### config.mk
export PLATFORM = asap7
export DESIGN_NAME = mem_arbiter_flat
export DESIGN_NICKNAME = d
export VERILOG_FILES = /design/src/rtl/mem_arb_pkg.sv /design/src/rtl/mem_arbiter_if.sv /design/src/rtl/rr_arbiter.sv /design/src/rtl/mem_arbiter.sv /design/src/flat_wrapper.sv
export SDC_FILE = /design/constraint.sdc
export NUM_CORES = 1
export LEC_CHECK = 0
export BUFFER_PORTS_ARGS = -buffer_cell BUFx2_ASAP7_75t_R
export CORE_ASPECT_RATIO = 1.75
export CORE_MARGIN = 0.5
export CORE_UTILIZATION = 51
export CORNER = BC
export DETAILED_ROUTE_END_ITERATION = 16
export PLACE_DENSITY_LB_ADDON = 0.3
export RECOVER_POWER = 100
export SLEW_MARGIN = 5
export SYNTH_ARGS = -nofsm -noshare
export SYNTH_HDL_FRONTEND = slang
export SYNTH_SLANG_ARGS = --single-unit
### constraint.sdc
# times in ps, capacitances in fF
create_clock -name clk -period 313 [get_ports clk]
set_clock_uncertainty 15 [all_clocks]
set_input_delay 15.65 -clock clk [delete_from_list [all_inputs] [get_ports clk]]
set_output_delay 15.65 -clock clk [all_outputs]
set_load 2 [all_outputs]
### src/rtl/mem_arb_pkg.sv
// Shared constants, tag type and width helpers for the memory arbiter.
// Imported by the interface, the round-robin sub-module and the top.
package mem_arb_pkg;

   localparam int DEF_DATA_W  = 16;
   localparam int DEF_ADDR_W  = 32;
   localparam int DEF_N_PORTS = 2;
   localparam int DEF_RD_LAT  = 1;

   // Wide enough for a port index of up to 8 requesters.
   localparam int PORT_W = 3;

   typedef struct packed {
      logic              valid;
      logic [PORT_W-1:0] port;
   } tag_t;

   function automatic int clog2(input int value);
      int r;
      r = 0;
      for (int i = 0; i < 16; i++) begin
         if ((1 << i) < value) r = i + 1;
      end
      return r;
   endfunction

   // A single-port arbiter still needs a 1-bit pointer register.
   function automatic int ptr_width(input int n);
      return (clog2(n) < 1) ? 1 : clog2(n);
   endfunction

endpackage

### src/rtl/mem_arbiter_if.sv
// Requester and memory-side bus of the arbiter: slave is the arbiter's view,
// master is the view of whatever drives requests and models the memory.
interface mem_arbiter_if
   import mem_arb_pkg::*;
#(
   parameter int N_PORTS = DEF_N_PORTS,
   parameter int DATA_W  = DEF_DATA_W,
   parameter int ADDR_W  = DEF_ADDR_W
) ();

   logic [N_PORTS-1:0]        req_valid;
   logic [N_PORTS-1:0]        req_we;
   logic [N_PORTS*ADDR_W-1:0] req_addr;
   logic [N_PORTS*DATA_W-1:0] req_wdata;
   logic [N_PORTS-1:0]        stall;
   logic [N_PORTS-1:0]        rsp_valid;
   logic [DATA_W-1:0]         rsp_data;
   logic                      mem_read_enable;
   logic                      mem_write_enable;
   logic [ADDR_W-1:0]         mem_addr;
   logic [DATA_W-1:0]         mem_write_data;
   logic [DATA_W-1:0]         mem_read_data;
   logic                      mem_ready;

   modport slave (
      input  req_valid, req_we, req_addr, req_wdata, mem_read_data, mem_ready,
      output stall, rsp_valid, rsp_data,
      output mem_read_enable, mem_write_enable, mem_addr, mem_write_data
   );

   modport master (
      output req_valid, req_we, req_addr, req_wdata, mem_read_data, mem_ready,
      input  stall, rsp_valid, rsp_data,
      input  mem_read_enable, mem_write_enable, mem_addr, mem_write_data
   );

endinterface

### src/rtl/rr_arbiter.sv
// Round-robin selector: the first requester at or after rr_ptr wins, and the
// pointer moves just past the winner on every grant.
module rr_arbiter
   import mem_arb_pkg::*;
#(
   parameter int N = DEF_N_PORTS
) (
   input  logic         clk,
   input  logic         clr_n,
   input  logic [N-1:0] req,
   input  logic         en,
   output logic [N-1:0] grant
);

   localparam int PTR_W = ptr_width(N);

   logic [PTR_W-1:0] rr_ptr;
   logic [PTR_W-1:0] ptr_next;
   logic             found;

   // NOTE: every output of a combinational block gets a default before any
   // branch; a path that leaves one unassigned would infer a latch.
   always_comb begin
      grant    = '0;
      ptr_next = rr_ptr;
      found    = 1'b0;
      if (en) begin
         for (int i = 0; i < N; i++) begin
            for (int j = 0; j < N; j++) begin
               if (!found && req[j] && (j == (int'(rr_ptr) + i) % N)) begin
                  grant[j] = 1'b1;
                  ptr_next = PTR_W'((j + 1) % N);
                  found    = 1'b1;
               end
            end
         end
      end
   end

   // NOTE: registers take non-blocking assignments so every flop samples the
   // pre-edge values regardless of statement order.
   always_ff @(posedge clk) begin
      if (!clr_n) rr_ptr <= '0;
      else        rr_ptr <= ptr_next;
   end

endmodule

### src/rtl/mem_arbiter.sv
// N-port round-robin arbiter onto a single memory command port, with a tag
// pipeline that routes each read response back to the port that issued it.
module mem_arbiter
   import mem_arb_pkg::*;
#(
   parameter int DATA_W  = DEF_DATA_W,
   parameter int ADDR_W  = DEF_ADDR_W,
   parameter int N_PORTS = DEF_N_PORTS,
   parameter int RD_LAT  = DEF_RD_LAT
) (
   input  logic          clk,
   input  logic          clr_n,
   input  logic          pulse_en,
   mem_arbiter_if.slave  bus
);

   logic [N_PORTS-1:0] grant;
   logic               sel_we;
   logic [ADDR_W-1:0]  sel_addr;
   logic [DATA_W-1:0]  sel_wdata;
   logic [PORT_W-1:0]  sel_port;
   tag_t               tag_pipe [RD_LAT+1];

   // Holding the enable low in reset forces grant to zero, so stall == req_valid.
   rr_arbiter #(.N(N_PORTS)) u_rr (
      .clk   (clk),
      .clr_n (clr_n),
      .req   (bus.req_valid),
      .en    (pulse_en & bus.mem_ready & clr_n),
      .grant (grant)
   );

   assign bus.stall = bus.req_valid & ~grant;

   always_comb begin
      sel_we    = 1'b0;
      sel_addr  = '0;
      sel_wdata = '0;
      sel_port  = '0;
      for (int i = 0; i < N_PORTS; i++) begin
         if (grant[i]) begin
            sel_we    = bus.req_we[i];
            sel_addr  = bus.req_addr[i*ADDR_W +: ADDR_W];
            sel_wdata = bus.req_wdata[i*DATA_W +: DATA_W];
            sel_port  = PORT_W'(i);
         end
      end
   end

   // NOTE: the tag pipeline is reset along with the control flops; a stale
   // valid bit surviving reset would emit a phantom response.
   always_ff @(posedge clk) begin
      if (!clr_n) begin
         bus.mem_read_enable  <= 1'b0;
         bus.mem_write_enable <= 1'b0;
         bus.mem_addr         <= '0;
         bus.mem_write_data   <= '0;
         bus.rsp_valid        <= '0;
         bus.rsp_data         <= '0;
         for (int k = 0; k <= RD_LAT; k++) tag_pipe[k] <= '0;
      end else begin
         bus.mem_read_enable  <= (|grant) & ~sel_we;
         bus.mem_write_enable <= (|grant) & sel_we;
         if (|grant) begin
            bus.mem_addr       <= sel_addr;
            bus.mem_write_data <= sel_wdata;
         end

         // Stage k is valid in the k-th cycle after the read enable; the last
         // stage lines up with the cycle mem_read_data is sampled.
         tag_pipe[0].valid <= (|grant) & ~sel_we;
         tag_pipe[0].port  <= sel_port;
         for (int k = 1; k <= RD_LAT; k++) tag_pipe[k] <= tag_pipe[k-1];

         for (int i = 0; i < N_PORTS; i++) begin
            bus.rsp_valid[i] <= tag_pipe[RD_LAT].valid &&
                                (tag_pipe[RD_LAT].port == PORT_W'(i));
         end
         if (tag_pipe[RD_LAT].valid) bus.rsp_data <= bus.mem_read_data;
      end
   end

endmodule

### src/flat_wrapper.sv
// flat-port wrapper written by rule: the top's interface ports become plain ports
module mem_arbiter_flat import mem_arb_pkg::*;
#(
   parameter int DATA_W  = DEF_DATA_W,
   parameter int ADDR_W  = DEF_ADDR_W,
   parameter int N_PORTS = DEF_N_PORTS,
   parameter int RD_LAT  = DEF_RD_LAT
)
  (clk, clr_n, pulse_en, bus_req_valid, bus_req_we, bus_req_addr, bus_req_wdata, bus_mem_read_data, bus_mem_ready, bus_stall, bus_rsp_valid, bus_rsp_data, bus_mem_read_enable, bus_mem_write_enable, bus_mem_addr, bus_mem_write_data);
  mem_arbiter_if #(.N_PORTS(N_PORTS), .DATA_W(DATA_W), .ADDR_W(ADDR_W)) bus_i ();
  input  logic clk;
  input  logic clr_n;
  input  logic pulse_en;
  input wire logic [$bits(bus_i.req_valid)-1:0] bus_req_valid;
  input wire logic [$bits(bus_i.req_we)-1:0] bus_req_we;
  input wire logic [$bits(bus_i.req_addr)-1:0] bus_req_addr;
  input wire logic [$bits(bus_i.req_wdata)-1:0] bus_req_wdata;
  input wire logic [$bits(bus_i.mem_read_data)-1:0] bus_mem_read_data;
  input wire logic [$bits(bus_i.mem_ready)-1:0] bus_mem_ready;
  output wire logic [$bits(bus_i.stall)-1:0] bus_stall;
  output wire logic [$bits(bus_i.rsp_valid)-1:0] bus_rsp_valid;
  output wire logic [$bits(bus_i.rsp_data)-1:0] bus_rsp_data;
  output wire logic [$bits(bus_i.mem_read_enable)-1:0] bus_mem_read_enable;
  output wire logic [$bits(bus_i.mem_write_enable)-1:0] bus_mem_write_enable;
  output wire logic [$bits(bus_i.mem_addr)-1:0] bus_mem_addr;
  output wire logic [$bits(bus_i.mem_write_data)-1:0] bus_mem_write_data;
  assign bus_i.req_valid = bus_req_valid;
  assign bus_i.req_we = bus_req_we;
  assign bus_i.req_addr = bus_req_addr;
  assign bus_i.req_wdata = bus_req_wdata;
  assign bus_i.mem_read_data = bus_mem_read_data;
  assign bus_i.mem_ready = bus_mem_ready;
  assign bus_stall = bus_i.stall;
  assign bus_rsp_valid = bus_i.rsp_valid;
  assign bus_rsp_data = bus_i.rsp_data;
  assign bus_mem_read_enable = bus_i.mem_read_enable;
  assign bus_mem_write_enable = bus_i.mem_write_enable;
  assign bus_mem_addr = bus_i.mem_addr;
  assign bus_mem_write_data = bus_i.mem_write_data;
  mem_arbiter #(.DATA_W(DATA_W), .ADDR_W(ADDR_W), .N_PORTS(N_PORTS), .RD_LAT(RD_LAT)) u_core (.clk(clk), .clr_n(clr_n), .pulse_en(pulse_en), .bus(bus_i));
endmodule
-- After elaboration in Yosys (flattened, before gate mapping)
Memories as Yosys holds them, arrays and structs flattened.
Index checks and enable logic that the tools add are counted.
- input port bits: 120
- memory bits (writable): 8
- register bits after elaboration: 69
- memories kept: 1
- equality and inequality tests: 2
- bitwise operators: 11
- multiplexer cells: 26
- reductions and logical operators: 18
- add/subtract/negate cells: 1
- memories (memory ; depth ; bits a word ; read ports ; clocked after memory_dff ; wr ports ; RTL line ; source):
    u_core.tag_pipe ; 2 ; 4 ; 2 ; 0 ; 2 ; mem_arbiter.sv:22 ; tag_t tag_pipe [RD_LAT+1];
- operators with widths (operator ; number):
    $logic_not 32->1 ; 2
    $mux 32 ; 2
    $mux 16 ; 2
    $mux 1 ; 19
    $logic_and 1x1->1 ; 9
    $and 1x1->1 ; 4
    $mux 4 ; 1
    $reduce_bool 4->1 ; 1
    $eq 3x1->1 const B ; 1
    $logic_not 1->1 ; 3
    $logic_not 3->1 ; 1
    $mux 3 ; 1
    $or 1x1->1 ; 3
    $and 2x2->2 ; 1
    $eq 2x2->1 const A ; 1
    $mux 2 ; 1
    $not 2->2 ; 1
    $reduce_and 2->1 ; 1
    $reduce_or 2->1 ; 1
    $add 1x1->1 const B ; 1
    $and 1x1->1 const A ; 1
    $not 1->1 ; 1

-- Logic depth before layout (Yosys ltp)
Gate-level depths: netlist of run 1.
- word-level depth: 24
- mapped depth: 6
- depth with buffers taken out: 3

-- Cells and area by module
From an unflattened synthesis of run 1, not the netlist that was laid out.
- cell total of the unflattened synthesis: 421
- area total of the unflattened synthesis: 50.068 µm²
- modules (own cells, without submodules) (module ; area each (µm²) ; instances ; seq. area each (µm²) ; cells each):
    mem_arbiter ; 49.135 ; 1 ; 20.704 ; 413
    rr_arbiter ; 0.933 ; 1 ; 0.292 ; 8

-- Worst setup path before layout of run 1
OpenSTA, ideal clock, no wires.
- kind: reg-to-reg
- from: reg u_core.u_rr.rr_ptr
- to: reg u_core.bus.mem_addr[30] (netlist name)
- setup time: 15.3 ps
- required time: 282.7 ps
- period minus slack after synthesis: 150.8 ps
- arrival time: 120.5 ps
- path buffers: 2
- stages on the path, launching flop included: 6
- path slack: 162.2 ps
- cells stage by stage: DFFHQNx1 INVx1 OA211x2 BUFx6f BUFx4f AO221x2
- cells in the longest elaborated chain, start to end: 20
- ends and longest elaborated chain (element ; RTL line ; source):
    start: declaration ; rr_arbiter.sv:17 ; logic [PTR_W-1:0] rr_ptr;
    start signal: assignment ; rr_arbiter.sv:44 ; else rr_ptr <= ptr_next;
    $logic_not 32->1 ; rr_arbiter.sv:30 ; if (!found && req[j] && (j == (int'(rr_ptr) + i) % N)) begin
    $logic_and 1x1->1 ; rr_arbiter.sv:30 ;
    $mux 1 ; rr_arbiter.sv:30 ;
    $mux 1 ; rr_arbiter.sv:27 ; if (en) begin
    $logic_not 1->1 ; rr_arbiter.sv:30 ;
    $logic_and 1x1->1 (2 in series) ; rr_arbiter.sv:30 ;
    $mux 1 ; rr_arbiter.sv:30 ;
    $mux 1 ; rr_arbiter.sv:27 ;
    $logic_not 1->1 ; rr_arbiter.sv:30 ;
    $logic_and 1x1->1 (2 in series) ; rr_arbiter.sv:30 ;
    $mux 1 ; rr_arbiter.sv:30 ;
    $mux 1 ; rr_arbiter.sv:27 ;
    $logic_not 1->1 ; rr_arbiter.sv:30 ;
    $logic_and 1x1->1 (2 in series) ; rr_arbiter.sv:30 ;
    $mux 1 ; rr_arbiter.sv:30 ;
    $mux 2 * ; rr_arbiter.sv:27 ;
    $mux 32 or $reduce_or 2->1 (tied branches) ; mem_arbiter.sv:41, mem_arbiter.sv:64 ;
Every way passes the cells marked *; elsewhere a longest branch is shown, timed or not. The select of a mux whose other input is x is not followed.
A chain may end at the register's enable or synchronous reset.

-- Worst setup path in the final report of run 1
- from: in clr_n
- to: reg u_core.bus.mem_write_data[12] (netlist name)
- cells in the longest elaborated chain, start to end: 4
- ends and longest elaborated chain (element ; RTL line ; source):
    start: declaration ; flat_wrapper.sv:12 ; input logic clr_n;
    $and 1x1->1 ; mem_arbiter.sv:29 ; .en (pulse_en & bus.mem_ready & clr_n),
    $mux 2 ; rr_arbiter.sv:27 ;
    $mux 16 (2 in series) ; mem_arbiter.sv:41 ; if (grant[i]) begin
Several ways; a longest one is shown, not always the timed one.

==> impl_metrics.toml, run 1 <==
[outcome]
status = "finished with violations"
violations = "negative hold slack"

[logic_synthesis]
synth.avg_cell_area_um2 = 0.150
netlist_top_cells_area = "DFFHQNx1 (44%), NOR3x1 (16%), AO221x1 (8.6%)"
yosysTopAreaCell = "DFFHQNx1"
synth_top_area_share_pct = 44.3
synth-seq-cells = 72
ys_warn_count = 1
synth.cell_area_um2 = 47.4
yosysSeqAreaShare_pct = 44.3
ys_types = 24
synth_nets = 436
syn-instance-count = 316

[power_and_ir_drop]
p_leak_nw = 47.3
finalPower_w = 0.000805
cellPowerDensity_nw_per_um2 = 9820
peakVddDrop_mv = 2.83

[final_layout]
syn_to_final_growth_pct = 73.0
final_net_count = 878
finish.instance_area_um2 = 82.0
n_antenna_cell = 0
layout-drive-gt1-share_pct = 69.6

[critical_path]
slowest_delay_ps = 79
path_depth = 8
worstPathRequired_ps = 343
reg2reg_depth = 4
endpoint_kind = "register"
worstPathCellList = "BUFx2 -> BUFx2 -> BUFx2 -> INVx1 -> BUFx2 -> NOR3x1 -> AO221x2 -> BUFx2"
worstSetupPathType = "input port to register"
start_kind = "input port"
worst-path-buf-inv = 6
cpMostUsedCell = "BUFx2"
critPathMaxFanout = 22
crit_family = "buffers and inverters"
crit_slowest_cell = "INVx1"
crit_arrival_ps = 296

[placed_design]
dp_hpwl_um = 805
port_buffers = 189
placed_area_um2 = 61.3
place_congestion = 0.577

[global_route]
grt_pass1_wl_mm = 1.91
track_usage_pct = 13.2
grt_max_degree = 53
grt_overflow = 0
grt_pass1_vias = 4487

[clock_network]
cts_tree = "done"
ctsLongestPathBuffers = 2
clk_pin_slew_ps = 18
clk_latency_ps = 46
cts_setup_buffers = 0
cts-htree-levels = 3
cts.sinks = 72
cts_buffers = 9
root_buffer = "BUFx4"
post_cts_resized = 0

[sta]
period_minus_slack_ps = 266
fmax_mhz = 3760
tns_ps = 0
worst_pin_slew_ps = 157
finalHoldViolCount = 5
whs_ps = -16.3
rsz0062_at_grt = "false"
max_slew_margin_pct = 50.9
setup_viol = 0
slew_violations = 0
post-route-period-util_pct = 85.0

[route]
vias = 5185
first_pass_iters = 5
vias_per_cell = 6.05
wire_per_inst_um = 1.82
drcViolationCount = 0
drt_wl_total_mm = 1.56
wl_m4_um = 185
final_antenna_net_count = 0
drt-initial-drc-count = 174
m3WireLength_um = 840
wl_m2_um = 431

[floorplan]
die_x_um = 8.29
num_rows = 47
die_y_um = 13.8
initial_core_util_pct = 51.6
ios = 190
dieArea_um2 = 114
core_um2 = 91.8

[min_path]
worst_hold_path_type = "input port to register"
worstHoldPathCells = 3

[run]
maxCapViolCount = 0
cell families after synthesis:
family	Yosys count	share of synthesized area, %
DFF	72	44.3
and+or+nand+nor	72	20.7
AOI/OAI and AO/OA	72	21.4
buffers and inverters	100	13.5
synth_stat cells:
| master | n |
|---|---|
| OA21x2 | 2 |
| AO22x1 | 1 |
| AOI221x1 | 1 |
| NOR3x1 | 48 |
| OAI21x1 | 1 |
| INVx1 | 73 |
| AO221x1 | 28 |
| BUFx6f | 3 |
| INVx2 | 1 |
| AND3x2 | 1 |
| OA211x2 | 18 |
| AO221x2 | 20 |
| AND2x2 | 3 |
| NOR2x1 | 3 |
| DFFHQNx1 | 72 |
| BUFx4 | 1 |
| BUFx2 | 10 |
| AND3x1 | 2 |
| BUFx5 | 2 |
| OR2x2 | 15 |
| AOI21x1 | 1 |
| BUFx12f | 4 |
| BUFx4f | 3 |
| BUFx3 | 3 |
power breakdown:
group          internal, W  switching [W]  total, W
combinational     0.000112      0.0000751  0.000187
clock             0.000113       0.000123  0.000236
sequential        0.000368      0.0000129  0.000381
total             0.000593       0.000211  0.000805
cell type report:
type / count / area [µm²]
Timing Repair Buffer: 457 / 33.4
Sequential cell: 72 / 21.0
Multi-Input combinational cell: 144 / 20.0
Fill cell: 315 / 9.86
Inverter: 74 / 3.24
Tap cell: 94 / 2.74
Clock buffer: 14 / 1.49
Clock inverter: 2 / 0.146
per-stage QoR:
| stage | setup WS [ps] | utilization (%) | hold slack, ps | std cells |
|---|---|---|---|---|
| 2_1_floorplan | 162 | - | 0.299 | 316 |
| 3_3_place_gp | 87.3 | 66.7 | 12.8 | 577 |
| 3_5_place_dp | 84.1 | 66.7 | 13.2 | 577 |
| 4_1_cts | 73.4 | 78.0 | -29.2 | 713 |
| 5_1_grt | 42.3 | 89.3 | -17.6 | 857 |
| 6_report | 46.9 | 89.3 | -16.3 | 857 |
worst paths after layout:
kind	start	to	slack [ps]
worst min-delay path	bus_req_wdata[10]	u_core.bus.mem_write_data[10]	-16
worst min register to register	u_core.tag_pipe[0][0]	u_core.tag_pipe[0][4]	16
worst max register to register	u_core.tag_pipe[0][7]	u_core.bus.rsp_data[13]	104
worst max-delay path	clr_n	u_core.bus.mem_write_data[12]	47
cells in the final DEF (no fill, tap or decap):
cell      count
AND2x2        3
AND3x1        3
AO221x1      28
AO221x2      20
AO22x1        1
AOI21x1       1
AOI221x1      1
BUFx12        1
BUFx2       458
BUFx3         1
BUFx4         9
BUFx4f        1
BUFx6f        1
DFFHQNx1     72
INVx1        74
INVx3         2
NOR2x1        3
NOR3x1       48
OA211x2      18
OA21x2        2
OAI21x1       1
OR2x2        15
state kept, by name, summed over array words and instances (netlist names):
register	count
u_core.bus.mem_addr	32
u_core.bus.mem_write_data	16
u_core.bus.rsp_data	16
u_core.tag_pipe	4
u_core.bus.rsp_valid	2
u_core.bus.mem_write_enable	1
u_core.u_rr.rr_ptr	1
worst min-delay path: stages:
cell	delay (ps)
BUFx2	11
AO221x2	20
BUFx2	13
layer usage:
metal | GRT usage [%] | share of wire (%)
M2 | 23.7 | 28
M3 | 29.4 | 54
M4 | 4.52 | 12
M5 | 5.94 | 6.4
M6 | 0 | 0
M7 | 0 | 0
what timing repair did:
action	CTS	global route
hold buffers	120	144
endpoints found under the hold margin	70	69
setup endpoints to repair	0	0
Power figures use the tool's default switching activity.
==> inputs of run 2 (changes only) <==
CORE_UTILIZATION = 47   (was 51)
clock period = 280 ps   (was 313 ps; I/O delays follow)
==> run 2 against run 1 <==
The flow still finishes with violations (negative hold slack). Combinational power up 14%. Global-route usage is 0.88 points lower. Wire length fell by 0.32%. Utilization down 4.4 points. Final area increased by 2.8%. Clock power increased by 84%. Critical endpoint is now bus_stall[1]. Largest cell class unchanged.
==> impl_metrics.toml, run 2 (synthesis results as in run 1) <==
[outcome]
status = "finished with violations"
violations = "negative hold slack"

[final_layout]
n_antenna_cell = 0
largestRegisters = "u_core.bus.mem_addr: 32 flops, u_core.bus.mem_write_data: 16 flops, u_core.bus.rsp_data: 16 flops"
largest_reg_flops = 32
fin_util_pct = 84.9
fillers = 359
final_cell_mix = "BUFx2 (461), INVx1 (74), DFFHQNx1 (72), NOR3x1 (48), AO221x1 (28)"
syn_to_final_growth_pct = 77.9
final_net_count = 887
finish.instance_area_um2 = 84.3
layout-drive-gt1-share_pct = 70.1
final_cell_count_no_fill = 870
final_common_cell = "BUFx2"
top_register = "u_core.bus.mem_addr"

[placed_design]
place_congestion = 0.585
place_ws_ps = 77.9
placed_area_um2 = 61.8
port_buffers = 189
placedCellCount = 585
dp_hpwl_um = 807

[route]
drt_wl_total_mm = 1.55
wire_per_inst_um = 1.79
first_pass_iters = 4
drt-initial-drc-count = 138
vias = 5196
final_antenna_net_count = 0
vias_per_cell = 5.97
drcViolationCount = 0

[global_route]
grt.m4_usage_pct = 4.85
grt_overflow = 0
track_usage_pct = 12.3
grt_pass1_vias = 4423
top_usage_layer = "M3"
globalRoutem2Util_pct = 22.3
grt_max_degree = 53
grtUsagem3_pct = 26.5
grt_pass1_wl_mm = 1.94

[floorplan]
core_um2 = 99.3
dieArea_um2 = 123
ios = 190
die_y_um = 14.3
initial_core_util_pct = 47.7
num_rows = 49
die_x_um = 8.59

[sta]
post-route-period-util_pct = 86.2
period_minus_slack_ps = 241
rsz0062_at_grt = "false"
setup_viol = 0
slew_violations = 0
worst_pin_slew_ps = 137
tns_ps = 0
max_slew_margin_pct = 57.1
finalHoldViolCount = 17
whs_ps = -17.7
fmax_mhz = 4140
fin_ws_ps = 38.5

[power_and_ir_drop]
internal_power_w = 0.000817
cellPowerDensity_nw_per_um2 = 12700
clockPowerShare_pct = 40.6
seqPwrFrac_pct = 39.6
p_leak_nw = 49.8
power_switching_w = 0.000255
switching_share_pct = 23.8
peakVddDrop_mv = 5.18
p_comb_share_pct = 19.8

[critical_path]
crit_start = "u_core.u_rr.rr_ptr"
slowest_delay_ps = 46
crit_arrival_ps = 213
r2r_start = "u_core.u_rr.rr_ptr"
endpoint_kind = "primary output"
worst-path-buf-inv = 3
critPathMaxFanout = 27
start_kind = "register"
worstPathCellList = "INVx1 -> OA211x2 -> BUFx6f -> NOR2x1 -> BUFx2"
crit_family = "buffers and inverters"
worstPathRequired_ps = 251
crit_slowest_cell = "DFFHQNx1"
worstSetupPathType = "register to primary output"

[clock_network]
clk_pin_slew_ps = 19
root_buffer = "BUFx4"
cts_setup_buffers = 0
cts_buffers = 9
cts.sinks = 72
cts_tree = "done"
cts-htree-levels = 3
ctsLongestPathBuffers = 2
cts_hold_buf = 123
clk_latency_ps = 47
post_cts_resized = 0

[run]
maxCapViolCount = 0

[min_path]
min-delay-start = "bus_req_wdata[4]"
worst_hold_path_type = "input port to register"
-- run 2: changes by cell type in the layout (fill, tap and decap cells not counted), sizes merged --
cell / previous run / this run
BUF: 471 / 480
-- run 2: cell type report --
class	count	area [µm²]	share of cell area, %
timing repair buffer	466	34.3	40.7
sequential	72	21.0	24.9
multi-input combinational	144	20.0	23.7
inverter	74	3.24	3.84
tap	98	2.86	3.39
clock buffer	14	2.78	3.30
clock inverter	2	0.175	0.208
-- run 2: power by group through the flow --
stage	sequential (W)	combinational [W]	clock (W)
after global routing	0.000425	0.000219	0.000447
after CTS	0.000424	0.000164	0.000432
after floorplan	0.000437	0.0000716	0
final	0.000424	0.000213	0.000435
after detailed placement	0.000438	0.000127	0
after global placement	0.000438	0.000126	0
-- run 2: metal layers --
metal  routed length (µm)  vias up  share of wire, %
M7                      0        -                 0
M6                      0        0                 0
M5                    100        0               6.4
M4                    149      130               9.6
M3                    844      443                54
M2                    459     2630                30
M1                      -     1993                 -
-- run 2: through the flow --
step	hold WS [ps]	total power (W)
floorplan	-1.35	0.000509
global placement	11.1	0.000564
detailed placement	11.8	0.000565
CTS	-32.5	0.00102
global route	-20.7	0.00109
finish	-17.7	0.00107
-- run 2: final timing paths --
| check | depth (start not counted) | to | slack [ps] |
|---|---|---|---|
| min reg2reg | 1 | u_core.tag_pipe[0][4] | 16 |
| max | 5 | bus_stall[1] | 39 |
| max reg2reg | 6 | u_core.bus.mem_addr[9] | 71 |
| min | 3 | u_core.bus.mem_write_data[4] | -18 |
-- run 2: tightest hold or removal path, cell delays in order --
cell     delay, ps
BUFx2           11
AO221x2         20
BUFx2           12
==> inputs of run 3 (changes only) <==
CTS_BUF_LIST = BUFx16f_ASAP7_75t_R   (was unset)
==> run 3 against run 2 <==
The flow now finishes without violations. Critical path depth is 2 higher. Maximum frequency is 3.2% higher. First-iteration DRC count is 12% lower. Utilization is 2.6 points lower. Wire length is 5.7% lower. Clock power is 41% higher. Non-clock buffer count is 54 lower. Worst hold slack better by 20 ps. Power is 16% higher. Sequential power is 1% higher. Combinational power is 8% lower. Via count is 5.9% lower. Critical path type is now input port to register. Largest cell class unchanged.
==> impl_metrics.toml, run 3 (synthesis results as in run 1) <==
[floorplan]
die_y_um = 14.3
initial_core_util_pct = 47.7
ios = 190
core_um2 = 99.3
die_x_um = 8.59
dieArea_um2 = 123
num_rows = 49

[critical_path]
start_kind = "input port"
worstPathRequired_ps = 296
r2r_start = "u_core.u_rr.rr_ptr"
regToRegSetupSlack_ps = 83
rr_endpoint = "u_core.bus.mem_write_data[11]"
endpoint_kind = "register"
critPathMaxFanout = 21
crit_arrival_ps = 250
reg2reg_depth = 5
worstSetupPathType = "input port to register"

[final_layout]
fin_util_pct = 82.3
final_net_count = 833
largest_reg_flops = 32
n_antenna_cell = 0
syn_to_final_growth_pct = 72.5
layout-drive-gt1-share_pct = 67.8
multi_input_area_um2 = 20.0
largestRegisters = "u_core.bus.mem_addr: 32 flops, u_core.bus.mem_write_data: 16 flops, u_core.bus.rsp_data: 16 flops"
final_common_cell = "BUFx2"
final_cell_mix = "BUFx2 (408), INVx1 (74), DFFHQNx1 (72), NOR3x1 (48), AO221x1 (28)"
fillers = 375
top_register = "u_core.bus.mem_addr"
finish.instance_area_um2 = 81.7
regArea_um2 = 21.0

[clock_network]
clk_latency_ps = 37
post_cts_resized = 0
clk_pin_slew_ps = 9
cts.sinks = 72
root_buffer = "BUFx16f"
cts_buffers = 9
cts_tree = "done"
ctsLongestPathBuffers = 2
cts_setup_buffers = 0
cts_hold_buf = 122
cts-htree-levels = 3

[power_and_ir_drop]
cellPowerDensity_nw_per_um2 = 15200
seqPwrFrac_pct = 34.7
clockPowerShare_pct = 49.5
switching_share_pct = 22.8
p_comb_share_pct = 15.8
power_switching_w = 0.000283
p_leak_nw = 48.8
internal_power_w = 0.000956
finalPower_w = 0.00124
peakVddDrop_mv = 5.75

[sta]
max_slew_margin_pct = 58.3
tns_ps = 0
rsz0062_at_grt = "false"
post-route-period-util_pct = 83.5
setup_viol = 0
worst_pin_slew_ps = 133
period_minus_slack_ps = 234
finalHoldViolCount = 0
slew_violations = 0
fmax_mhz = 4270
fin_ws_ps = 46.1

[route]
m3WireLength_um = 799
drcViolationCount = 0
vias_per_cell = 6.00
final_antenna_net_count = 0
vias = 4892
wl_m4_um = 155
wl_m2_um = 417
wire_per_inst_um = 1.80
drt_wl_total_mm = 1.47
first_pass_iters = 6
drt-initial-drc-count = 121

[global_route]
grt_pass1_wl_mm = 1.97
grt_pass1_vias = 4523
grt_overflow = 0
grt_max_degree = 53
track_usage_pct = 12.5

[placed_design]
port_buffers = 189
place_ws_ps = 77.9
placed_area_um2 = 61.8
place_congestion = 0.585
dp_hpwl_um = 807

[outcome]
status = "complete, no violations"

[min_path]
min-delay-start = "bus_req_addr[15]"
worstHoldPathCells = 4
min_to = "u_core.bus.mem_addr[15]"
worst_hold_path_type = "input port to register"

[run]
maxCapViolCount = 0
[run 3: changes by cell type in the layout (fill, tap and decap cells not counted), sizes merged]
cell / before / now
BUF: 480 / 425
INV: 76 / 77
[run 3: cell type report]
class	count	area share (%)
repair buffers	412	37.0
flip-flops and latches	72	25.7
multi-input cells	144	24.4
clock buffers	13	5.10
inverters	74	3.96
well taps	98	3.50
clock inverters	3	0.285
[run 3: worst max-delay path by stage]
| stage | start | to | slack [ps] | depth (start not counted) |
|---|---|---|---|---|
| final | clr_n | u_core.bus.mem_addr[24] | 46 | 7 |
| after global routing | clr_n | u_core.bus.mem_addr[24] | 42 | 7 |
| after CTS | u_core.u_rr.rr_ptr | bus_stall[1] | 54 | 5 |
| after detailed placement | clr_n | u_core.bus.mem_write_data[1] | 78 | 6 |
| after global placement | clr_n | u_core.bus.mem_write_data[3] | 80 | 6 |
| after floorplan | u_core.u_rr.rr_ptr | u_core.bus.mem_addr[30] | 129 | 5 |
[run 3: power groups by stage]
| stage | sequential (W) | combinational, W | clock [W] |
|---|---|---|---|
| floorplan | 0.000437 | 0.0000716 | 0 |
| global placement | 0.000438 | 0.000126 | 0 |
| detailed placement | 0.000438 | 0.000127 | 0 |
| CTS | 0.000429 | 0.000164 | 0.000615 |
| global route | 0.000429 | 0.000202 | 0.000627 |
| finish | 0.000429 | 0.000196 | 0.000614 |
[run 3: worst max-delay path: stages]
cell and delay (ps):
BUFx2 12, BUFx2 29, INVx1 67, BUFx2 54, NOR3x1 22, AO221x1 26, BUFx2 14
[run 3: per-layer routing]
metal  GRT usage (%)  part of all wire, %  vias up
M6                 0                    0        0
M7                 0                    0        -
M1                 -                    -     1885
M5              6.61                  6.3        0
M2              22.2                   28     2453
M3              26.8                   55      428
M4              5.24                   11      126
[run 3: per-stage QoR]
step / std cells / hold slack [ps]
final: 816 / 2.02
after detailed placement: 585 / 11.8
after floorplan: 316 / -1.35
after global placement: 585 / 11.1
after global routing: 816 / 0.263
after CTS: 723 / -20.0
